### src/rtl/lfsr_stream_decoder.sv
// Receive-side keystream decryptor: XORs the serial link stream with a 16-bit LFSR
// and packs plaintext bits LSB-first into words behind a 1-entry valid/ready register.
module lfsr_stream_decoder #(
  parameter logic [15:0] SEED_DEFAULT = 16'h009C,
  parameter int          DATA_W       = 8
) (
  input  logic              clk,
  input  logic              reset,
  input  logic              seed_load,
  input  logic [15:0]       seed_in,
  input  logic              bit_valid,
  input  logic              bit_in,
  input  logic              out_ready,
  output logic [DATA_W-1:0] byte_out,
  output logic              byte_valid,
  output logic              overrun
);

  localparam int CNT_W = (DATA_W > 1) ? $clog2(DATA_W) : 1;
  localparam logic [CNT_W-1:0] LAST_CNT = CNT_W'(DATA_W - 1);

  logic [15:0]       lfsr_q, lfsr_d;
  logic [CNT_W-1:0]  bit_cnt_q, bit_cnt_d;
  logic [DATA_W-1:0] shift_q, shift_d;
  logic [DATA_W-1:0] byte_q, byte_d;
  logic              valid_q, valid_d;
  logic              overrun_q, overrun_d;

  logic              accept;
  logic              plain;
  logic              feedback;
  logic              complete;
  logic              transfer;
  logic [DATA_W-1:0] word;

  // A bit arriving together with seed_load belongs to the old keystream and is dropped.
  assign accept   = bit_valid & ~seed_load;
  assign plain    = bit_in ^ lfsr_q[15];
  assign feedback = lfsr_q[15] ^ lfsr_q[13] ^ lfsr_q[12] ^ lfsr_q[10];
  assign complete = accept && (bit_cnt_q == LAST_CNT);
  assign transfer = valid_q & out_ready;

  always_comb begin
    lfsr_d    = lfsr_q;
    bit_cnt_d = bit_cnt_q;
    shift_d   = shift_q;
    byte_d    = byte_q;
    valid_d   = valid_q;
    overrun_d = overrun_q;
    word      = shift_q;
    word[bit_cnt_q] = plain;

    if (seed_load) begin
      lfsr_d    = (seed_in == 16'h0000) ? SEED_DEFAULT : seed_in;
      bit_cnt_d = '0;
      shift_d   = '0;
      overrun_d = 1'b0;
    end else if (accept) begin
      lfsr_d = {lfsr_q[14:0], feedback};
      if (complete) begin
        bit_cnt_d = '0;
        shift_d   = '0;
      end else begin
        bit_cnt_d = bit_cnt_q + 1'b1;
        shift_d   = word;
      end
    end

    if (transfer) begin
      valid_d = 1'b0;
    end

    // The output slot is free if empty or being drained this cycle; otherwise drop.
    if (complete) begin
      if (!valid_q || out_ready) begin
        byte_d  = word;
        valid_d = 1'b1;
      end else begin
        overrun_d = 1'b1;
      end
    end
  end

  always_ff @(posedge clk or negedge reset) begin
    if (!reset) begin
      lfsr_q    <= SEED_DEFAULT;
      bit_cnt_q <= '0;
      shift_q   <= '0;
      byte_q    <= '0;
      valid_q   <= 1'b0;
      overrun_q <= 1'b0;
    end else begin
      lfsr_q    <= lfsr_d;
      bit_cnt_q <= bit_cnt_d;
      shift_q   <= shift_d;
      byte_q    <= byte_d;
      valid_q   <= valid_d;
      overrun_q <= overrun_d;
    end
  end

  assign byte_out   = byte_q;
  assign byte_valid = valid_q;
  assign overrun    = overrun_q;

endmodule

### config.mk
export PLATFORM = ihp-sg13g2
export DESIGN_NAME = lfsr_stream_decoder
export DESIGN_NICKNAME = d
export VERILOG_FILES = /design/src/rtl/lfsr_stream_decoder.sv
export SDC_FILE = /design/constraint.sdc
export NUM_CORES = 1
export LEC_CHECK = 0
export ABC_AREA = 1
export BUFFER_PORTS_ARGS = -buffer_cell sg13g2_buf_4
export CAP_MARGIN = 20
export CORE_UTILIZATION = 50
export DETAILED_ROUTE_END_ITERATION = 12
export PLACE_DENSITY_LB_ADDON = 0.3
export SKIP_CTS_REPAIR_TIMING = 1
export SLEW_MARGIN = 20
export SYNTH_ARGS = -nofsm -noshare
export SYNTH_HDL_FRONTEND = slang
export SYNTH_SLANG_ARGS = --single-unit
### constraint.sdc
create_clock -name clk -period 0.85 [get_ports clk]
set_input_delay 0.17 -clock clk [delete_from_list [all_inputs] [get_ports clk]]
set_output_delay 0.17 -clock clk [all_outputs]
set_load 0.1 [all_outputs]
# Yosys cells after proc, flatten, opt, wreduce, memory -nomap -nowiden
# Index checks and enable logic that the tools add are counted.
# totals
ff_bits,37
latchBits,0
mem_bits_rw,0
mem_bits_ro,0
in_bits,22
output_inout_bits,10
word_cells,42
mem_count,0
# op_classes
addsub,1
multipliers,0
div,0
order_cmp,2
n_eq_ne,1
n_shift,0
mux,18
bitwise_logic,7
n_reduce_logical,7
# op_table
op,n
$mux W16,3
$mux W8,3
$logic_not A16 Y1,1
$mux W3,3
$bwmux W8,1
$mux W1,7
$lt A3 B4 Y1 const B,1
$xor A1 B1 Y1,4
$add A3 B1 Y3 const B,1
$demux W1 S3,1
$eq A3 B3 Y1 const B,1
$ge A3 B1 Y1 const B,1
$and A1 B1 Y1,2
$logic_and A1 B1 Y1,2
$reduce_and A2 Y1,1
$reduce_bool A2 Y1,1
$logic_not A1 Y1,1
$logic_or A1 B1 Y1,1
$not A1 Y1,1

# Longest topological paths before layout
# Gate-level depths: netlist of run 1.
# depth
word_depth,8
mapped_depth,7
mapped_depth_nobuf,7

# Worst setup path after synthesis of run 1
# Ideal clock, no wire load.
# synth_timing
kind,reg2reg
startpoint,reg valid_q (netlist: byte_valid)
endpoint,reg byte_q[0] (netlist: byte_out[0])
setup_time_ns,0.127
arrival_time_ns,0.860
slack_ns,-0.137
stages_incl_launch_ff,4
period_less_slack_ns,0.987
cell_sequence,dfrbpq_1 a21oi_2 buf_8 o21ai_1
# synth_between
elab_chain_len,3
# synth_rtl
item,line_no,text
start: declaration,26,"logic valid_q, valid_d;"
start signal: assignment,97,valid_q <= valid_d;
$logic_not A1 Y1,75,if (!valid_q || out_ready) begin
$logic_or A1 B1 Y1,75,
$reduce_and A2 Y1 (no line),--,
end signal: assignment,96,byte_q <= byte_d;
end: declaration,25,"logic [DATA_W-1:0] byte_q, byte_d;"
# Every way passes these cells.
# A chain may end at the register's enable or synchronous reset.

# Worst setup path in the final report of run 1
# layout_timing
startpoint,reg bit_cnt_q[2]
endpoint,reg byte_q[2] (netlist: byte_out[2])
# layout_between
elab_chain_len,5
elab_cells_between_ends,9
cone_classes,2 x order compare; 1 x eq/ne; 3 x mux; 3 x reduce/logical
# layout_rtl
item,line_no,text
start: declaration,23,"logic [CNT_W-1:0] bit_cnt_q, bit_cnt_d;"
start signal: assignment,94,bit_cnt_q <= bit_cnt_d;
$lt A3 B4 Y1 (implied by the code) / $ge A3 B1 Y1 (equally long branches),51,word[bit_cnt_q] = plain;
$logic_and A1 B1 Y1 (implied by the code),51,
$mux W1 (implied by the code),51,
$demux W1 S3,51,
$bwmux W8,51,
# Parallel ways exist; a longest one is shown, timed or not.

==> flow_summary.ini, run 1 <==
[status]
violations = setup timing
status = complete, but fails checks

[routing]
drt_wl_total_um = 5910
wire_per_inst_um = 19.1
drt_iter0_drc = 94
viasPerCell = 5.33
ant_nets = 0
drtPass1Iterations = 5
vias = 1648
post-route-drc-count = 0

[setup_path]
arrival_ns = 0.98
path_cells = inv_2 -> nor2_2 -> nand2_2 -> a21oi_2 -> buf_8 -> nand2_2 -> o21ai_1
critPathKind = flop to flop
worst-r2r-setup-slack_ns = -0.03
crit_required_ns = 0.95
setup.worst_path.end_class = flop
crit_top_cell = nand2_2
start_kind = flop
crit_slowest_cell = dfrbpq_2
cp_max_fo = 7
max_stage_delay_ns = 0.22

[run]
drv_cap = 0

[sta]
worst_pin_slew_ns = 0.255
whs_ns = 0.117
tns_ns = -0.151
setup_violations = 8
fin_crit_sh = 1.04
drv_fanout = 0
hold_viol_final = 0
max_freq_mhz = 1140
maxSlewHeadroom = 0.898
period_minus_slack_ns = 0.881
fin_ws_ns = -0.0309
drv_slew = 0
fin_skew_ns = 0.00403
grt_setup_unrepaired = yes

[cts]
cts_max_path_buffers = 2
clk_pin_slew_ns = 0.04
cts_tree = built
htree_levels = 3
cts_buffers = 9
cts-root-buf = buf_4
clock-sinks = 37
clk_latency_ns = 0.22

[die]
die_x_um = 117
die_area_um2 = 13600
rows = 21
io_pins = 32
start_util = 0.520
n_tap_cell = 0
core_um2 = 6440
die_h_um = 117

[power_and_ir_drop]
p_per_area_nw_per_um2 = 900
p_leak_nw = 153
ir_worst_vdd_mv = 12.6

[hold_path]
holdCritPathClass = input pin to flop

[global_route]
grt_remaining_overflow = 0
gr-usage-all-layers = 0.0643
grt_pass1_wl_um = 9920
grt_pass1_vias = 1681
grt_max_degree = 9
antenna_found_initial = 0

[yosys]
yosysTopAreaCellShare = 0.541
yosysTopAreaCell = dfrbpq_1
ys_ff_latch = 37
synth_area_um2 = 3350
syn_avg_cell_area_um2 = 14.8
seq_area_frac_synth = 0.541
synth-main-ff-cell = dfrbpq_1
ys_types = 21
synth_top_cells_by_count = nand2_1 (60), dfrbpq_1 (37), o21ai_1 (27)
yosys-top-cells-area = dfrbpq_1 (54%), nand2_1 (13%), o21ai_1 (7.3%)
synthesis.nets = 248
synth.most_common_cell = nand2_1
yosysWarnings = 1
synth_cells = 226

[placed_design]
pre_cts_ws_ns = -0.0830
dp_hpwl_um = 4680
dpl_cell_area_um2 = 4120
gp_congestion = 0.513
port-buffer-count = 31

[finish]
drive_gt1_frac = 0.239
area.growth.synth_to_final_pct = 30.0
design_area_um2 = 4350
antennaDiodeCount = 0
final_nets = 328
-- area by class of cell --
cell class | count | area, µm²
Fill cell | 344 | 2090
Inverter | 27 | 152
Timing Repair Buffer | 75 | 862
Multi-Input combinational cell | 156 | 1360
Clock inverter | 3 | 16.3
Sequential cell | 37 | 1820
Clock buffer | 11 | 145
-- routing by layer --
layer	vias to the layer above	global-route usage	routed length (µm)
Metal5	-	0	0
Metal4	0	0	52
Metal3	10	0.0943	2540
Metal2	717	0.173	3320
Metal1	921	-	-
-- cell families (layout without fill, tap and decap cells) --
kind of cell              Yosys count  after routing  share of synthesized area
DFF                                37             37                      0.541
buffers and inverters              33            116                     0.0623
AOI/OAI and AO/OA                  43             43                      0.123
and+or+nand+nor                   108            108                      0.251
xor gates and xnor gates            5              5                     0.0217
-- layout by cell type (no fill, tap or decap) --
| cell | count |
|---|---|
| nor2_1 | 23 |
| buf_2 | 7 |
| nand2_1 | 55 |
| xor2_1 | 1 |
| nand3_1 | 11 |
| a21oi_1 | 9 |
| nor3_2 | 1 |
| nor2b_1 | 1 |
| inv_1 | 27 |
| buf_8 | 4 |
| nand2b_1 | 2 |
| a21o_1 | 3 |
| nand2_2 | 9 |
| a21oi_2 | 1 |
| dfrbpq_2 | 4 |
| nor3_1 | 2 |
| inv_2 | 3 |
| nor2_2 | 3 |
| o21ai_1 | 27 |
| dfrbpq_1 | 33 |
| nand3b_1 | 1 |
| a22oi_1 | 3 |
| buf_1 | 33 |
| xnor2_1 | 4 |
| buf_4 | 42 |
-- through the flow --
stage / utilization / power, mW / cells
finish: 0.676 / 3.92 / 309
global route: 0.676 / 4.08 / 309
CTS: 0.665 / 3.93 / 305
detailed placement: 0.640 / 3.11 / 291
global placement: 0.640 / 3.10 / 291
floorplan: - / 2.86 / 226
-- where the power goes --
part	switching, mW	internal [mW]
clock	0.388	0.424
sequential	0.0647	2.48
combinational	0.309	0.247
-- worst paths after layout --
path / endpoint / cells past startpoint / start
worst min register to register: shift_q[7]$_DFFE_PN0P_ / 1 / shift_q[7]$_DFFE_PN0P_
worst max register to register: byte_out[2]$_DFFE_PN0P_ / 7 / bit_cnt_q[2]$_DFFE_PN0P_
min in group asynchronous: lfsr_q[5]$_DFFE_PN0P_ / 1 / reset
worst max-delay path: byte_out[2]$_DFFE_PN0P_ / 7 / bit_cnt_q[2]$_DFFE_PN0P_
worst min-delay path: byte_valid$_DFF_PN0_ / 2 / out_ready
max in group asynchronous: shift_q[0]$_DFFE_PN0P_ / 2 / reset
-- state kept, by name, summed over array words and instances, names as in the netlist --
signal	flops
bit_cnt_q	3
byte_out	8
byte_valid	1
lfsr_q	16
overrun	1
shift_q	8
-- critical path: cells and delay by family (launching register included) --
family / cells / cell delay, ns
AND/OR/NAND/NOR: 3 / 0.18
flip-flops: 1 / 0.22
buffers and inverters: 2 / 0.17
AO/OA/AOI/OAI: 2 / 0.17
Power figures use the tool's default switching activity.
==> run 2, diff against run 1 <==
Clock period 0.85 ns to 0.8 ns, I/O delays scaled along.
==> flow_summary.ini, run 2 (synthesis gave the netlist of run 1 again) <==
[sta]
whs_ns = 0.111
worst_pin_slew_ns = 0.222
grt_setup_unrepaired = yes
hold_viol_final = 0
setup_violations = 15
fin_crit_sh = 1.09
drv_fanout = 0
drv_slew = 0
fin_skew_ns = 0.00391
fin_ws_ns = -0.0699
maxSlewHeadroom = 0.911
max_freq_mhz = 1150
period_minus_slack_ns = 0.870

[hold_path]
holdCritPathClass = input pin to flop

[finish]
antennaDiodeCount = 0
final_nets = 334
final_cell_mix = nand2_1 (55), buf_4 (40), buf_1 (40)
design_area_um2 = 4430
fillers = 342
layout_commonest_cell = nand2_1
area.growth.synth_to_final_pct = 32.4
drive_gt1_frac = 0.241
largest_reg_flops = 16
regMostFlops = lfsr_q
fin_cells = 316
final_util = 0.688

[setup_path]
arrival_ns = 0.96
path_cells = nand2_2 -> nor2_2 -> nand2_2 -> a21oi_2 -> buf_8 -> nand2_2 -> o21ai_1
setup.worst_path.end_class = flop
cp_max_fo = 8
critPathKind = flop to flop
crit_slowest_cell = dfrbpq_2
crit_top_cell = nand2_2
max_stage_delay_ns = 0.21
start_kind = flop
crit_required_ns = 0.89

[power_and_ir_drop]
p_int_mw = 3.38
swShare = 0.195
power_frac_clock = 0.208
combPwrFrac = 0.148
switchingPower_mw = 0.820
seqPwrFrac = 0.644
p_leak_nw = 148
p_per_area_nw_per_um2 = 948
ir_worst_vdd_mv = 4.80

[placed_design]
gp_congestion = 0.505
dpl_cell_area_um2 = 4150
port-buffer-count = 31
dp_hpwl_um = 4760
dp.cells = 295

[status]
violations = setup timing
status = complete, but fails checks

[cts]
htree_levels = 3
clk_latency_ns = 0.22
cts_buffers = 9
clock-sinks = 37
cts_max_path_buffers = 2
cts_tree = built
clk_pin_slew_ns = 0.04
cts-root-buf = buf_4

[global_route]
gr-usage-all-layers = 0.0648
grt_remaining_overflow = 0
grt_pass1_vias = 1720
grt_max_degree = 9
antenna_found_initial = 0
grt_pass1_wl_um = 9780

[run]
drv_cap = 0

[routing]
drtPass1Iterations = 4
viasPerCell = 5.31
post-route-drc-count = 0
vias = 1679
drt_iter0_drc = 100
drt_wl_total_um = 5900
ant_nets = 0
wire_per_inst_um = 18.7

[die]
rows = 21
start_util = 0.520
die_h_um = 117
die_area_um2 = 13600
io_pins = 32
die_x_um = 117
n_tap_cell = 0
core_um2 = 6440
-- run 2: layout make-up --
cell class / instances / area, µm² / area share
timing repair buffer: 81 / 924 / 0.208
clock buffer: 12 / 152 / 0.0344
inverter: 27 / 152 / 0.0344
clock inverter: 3 / 16.3 / 0.00368
multi-input combinational: 156 / 1370 / 0.308
sequential: 37 / 1820 / 0.411
-- run 2: worst max-delay path, delay by kind of cell, from the launching register on --
| family | cells | cell delay [ns] |
|---|---|---|
| flops | 1 | 0.21 |
| buf+inv | 1 | 0.12 |
| simple gates | 4 | 0.24 |
| compound gates | 2 | 0.17 |
-- run 2: final timing paths --
path / start / end / slack, ns / cells after the start
worst min-delay path: out_ready / byte_valid$_DFF_PN0_ / 0.11 / 2
worst max-delay path: bit_cnt_q[1]$_DFFE_PN0P_ / byte_out[1]$_DFFE_PN0P_ / -0.07 / 7
max in group asynchronous: reset / byte_out[7]$_DFFE_PN0P_ / 0.36 / 2
min in group asynchronous: reset / lfsr_q[7]$_DFFE_PN1P_ / 0.15 / 1
worst min register to register: shift_q[7]$_DFFE_PN0P_ / shift_q[7]$_DFFE_PN0P_ / 0.28 / 1
worst max register to register: bit_cnt_q[1]$_DFFE_PN0P_ / byte_out[1]$_DFFE_PN0P_ / -0.07 / 7
-- run 2: stage by stage --
stage | power, mW | TNS (ns) | setup WS, ns
finish | 4.20 | -0.528 | -0.0699
global route | 4.41 | -1.69 | -0.144
CTS | 4.20 | -0.647 | -0.0897
detailed placement | 3.32 | -1.83 | -0.0977
global placement | 3.30 | -1.25 | -0.0731
floorplan | 3.03 | -0.517 | -0.0813
-- run 2: routing by layer --
metal	global-route usage	wire, µm	vias up
Metal4	0.00105	226	2
Metal3	0.0984	2440	44
Metal1	-	-	928
Metal2	0.169	3190	705
Metal5	0	48	-
-- run 2: power by group through the flow --
stage | clock (mW) | sequential (mW) | combinational (mW)
floorplan | 0 | 2.78 | 0.257
global placement | 0 | 2.73 | 0.573
detailed placement | 0 | 2.73 | 0.584
CTS | 0.906 | 2.71 | 0.589
global route | 0.993 | 2.71 | 0.697
finish | 0.876 | 2.71 | 0.621
==> run 3, diff against run 2 <==
Settings changed: CTS_BUF_LIST set to sg13g2_buf_4 sg13g2_buf_8 sg13g2_buf_16.
==> flow_summary.ini, run 3 (synthesis gave the netlist of run 1 again) <==
[power_and_ir_drop]
p_int_mw = 3.35
power.total_mw = 4.17
ir_worst_vdd_mv = 5.27
combPwrFrac = 0.148
p_per_area_nw_per_um2 = 944
power_frac_clock = 0.203
swShare = 0.197
seqPwrFrac = 0.648
p_leak_nw = 149
switchingPower_mw = 0.823

[finish]
antennaDiodeCount = 0
final_nets = 333
largest_reg_flops = 16
layout_commonest_cell = nand2_1
final_cell_mix = nand2_1 (55), buf_4 (40), buf_1 (36)
area.growth.synth_to_final_pct = 32.0
final_util = 0.686
design_area_um2 = 4420
drive_gt1_frac = 0.241
regMostFlops = lfsr_q

[routing]
post-route-drc-count = 0
drtPass1Iterations = 4
metal4_wirelength_um = 221
ant_nets = 0
drt_wl_total_um = 5890
drt_iter0_drc = 108
wire_per_inst_um = 18.7
wl_metal3_um = 2460
vias = 1683
wl_metal2_um = 3160
viasPerCell = 5.34

[sta]
fin_crit_sh = 1.09
drv_fanout = 0
drv_slew = 0
hold_viol_final = 0
period_minus_slack_ns = 0.869
fin_ws_ns = -0.0694
maxSlewHeadroom = 0.911
max_freq_mhz = 1150
grt_setup_unrepaired = yes
whs_ns = 0.111
fin_skew_ns = 0.00427
setup_violations = 14
worst_pin_slew_ns = 0.222

[global_route]
grt_pass1_wl_um = 9780
antenna_found_initial = 0
grt_remaining_overflow = 0
grt_pass1_vias = 1720
grt_max_degree = 9
gr-usage-all-layers = 0.0648

[cts]
cts-root-buf = buf_4
clock-sinks = 37
cts_tree = built
clk_pin_slew_ns = 0.04
cts_max_path_buffers = 2
htree_levels = 3
clk_latency_ns = 0.22
cts_buffers = 9

[setup_path]
arrival_ns = 0.96
critPathKind = flop to flop
setup.worst_path.end_class = flop
start_kind = flop
crit_required_ns = 0.89
cp_max_fo = 8

[die]
core_um2 = 6440
rows = 21
io_pins = 32
start_util = 0.520
n_tap_cell = 0
die_h_um = 117
die_area_um2 = 13600
die_x_um = 117

[hold_path]
holdCritPathClass = input pin to flop

[placed_design]
port-buffer-count = 31
gp_congestion = 0.505
dp_hpwl_um = 4760
dpl_cell_area_um2 = 4150

[status]
status = complete, but fails checks
violations = setup timing

[run]
drv_cap = 0
## run 3: area by class of cell
class | instances | area [µm²]
fillers | 343 | 2020
flip-flops and latches | 37 | 1820
multi-input cells | 156 | 1370
repair buffers | 80 | 916
inverters | 27 | 152
clock buffers | 9 | 131
clock inverters | 6 | 32.7
## run 3: path summary, 6_finish.rpt
path / from / end / slack, ns / depth (start not counted)
worst max register to register: bit_cnt_q[1]$_DFFE_PN0P_ / byte_out[1]$_DFFE_PN0P_ / -0.07 / 7
min in group asynchronous: reset / lfsr_q[7]$_DFFE_PN1P_ / 0.15 / 1
max in group asynchronous: reset / byte_out[7]$_DFFE_PN0P_ / 0.36 / 2
worst min-delay path: out_ready / byte_valid$_DFF_PN0_ / 0.11 / 2
worst min register to register: shift_q[7]$_DFFE_PN0P_ / shift_q[7]$_DFFE_PN0P_ / 0.28 / 1
worst max-delay path: bit_cnt_q[1]$_DFFE_PN0P_ / byte_out[1]$_DFFE_PN0P_ / -0.07 / 7
## run 3: power by group through the flow
stage,clock [mW],combinational [mW],sequential (mW)
2_1_floorplan,0,0.257,2.78
3_3_place_gp,0,0.573,2.73
3_5_place_dp,0,0.584,2.73
4_1_cts,0.879,0.589,2.71
5_1_grt,0.966,0.695,2.71
6_report,0.848,0.620,2.71
## run 3: routing by layer
layer   GRT usage  vias to the layer above  share of wire
Metal5          0                        -         0.0081
Metal4    0.00105                        2          0.038
Metal3     0.0984                       40           0.42
Metal2      0.169                      715           0.54
Metal1          -                      926              -
## run 3: worst max-delay path, stage by stage, from the launching register on
cell      delay [ns]
dfrbpq_2        0.21
nand2_2         0.06
nor2_2          0.07
nand2_2         0.06
a21oi_2         0.12
buf_8           0.12
nand2_2         0.05
o21ai_1         0.05
## run 3: through the flow
step | std cells | setup WS, ns | setup TNS, ns
floorplan | 226 | -0.0813 | -0.517
global placement | 295 | -0.0731 | -1.25
detailed placement | 295 | -0.0977 | -1.83
CTS | 310 | -0.0897 | -0.645
global route | 315 | -0.144 | -1.68
finish | 315 | -0.0694 | -0.499
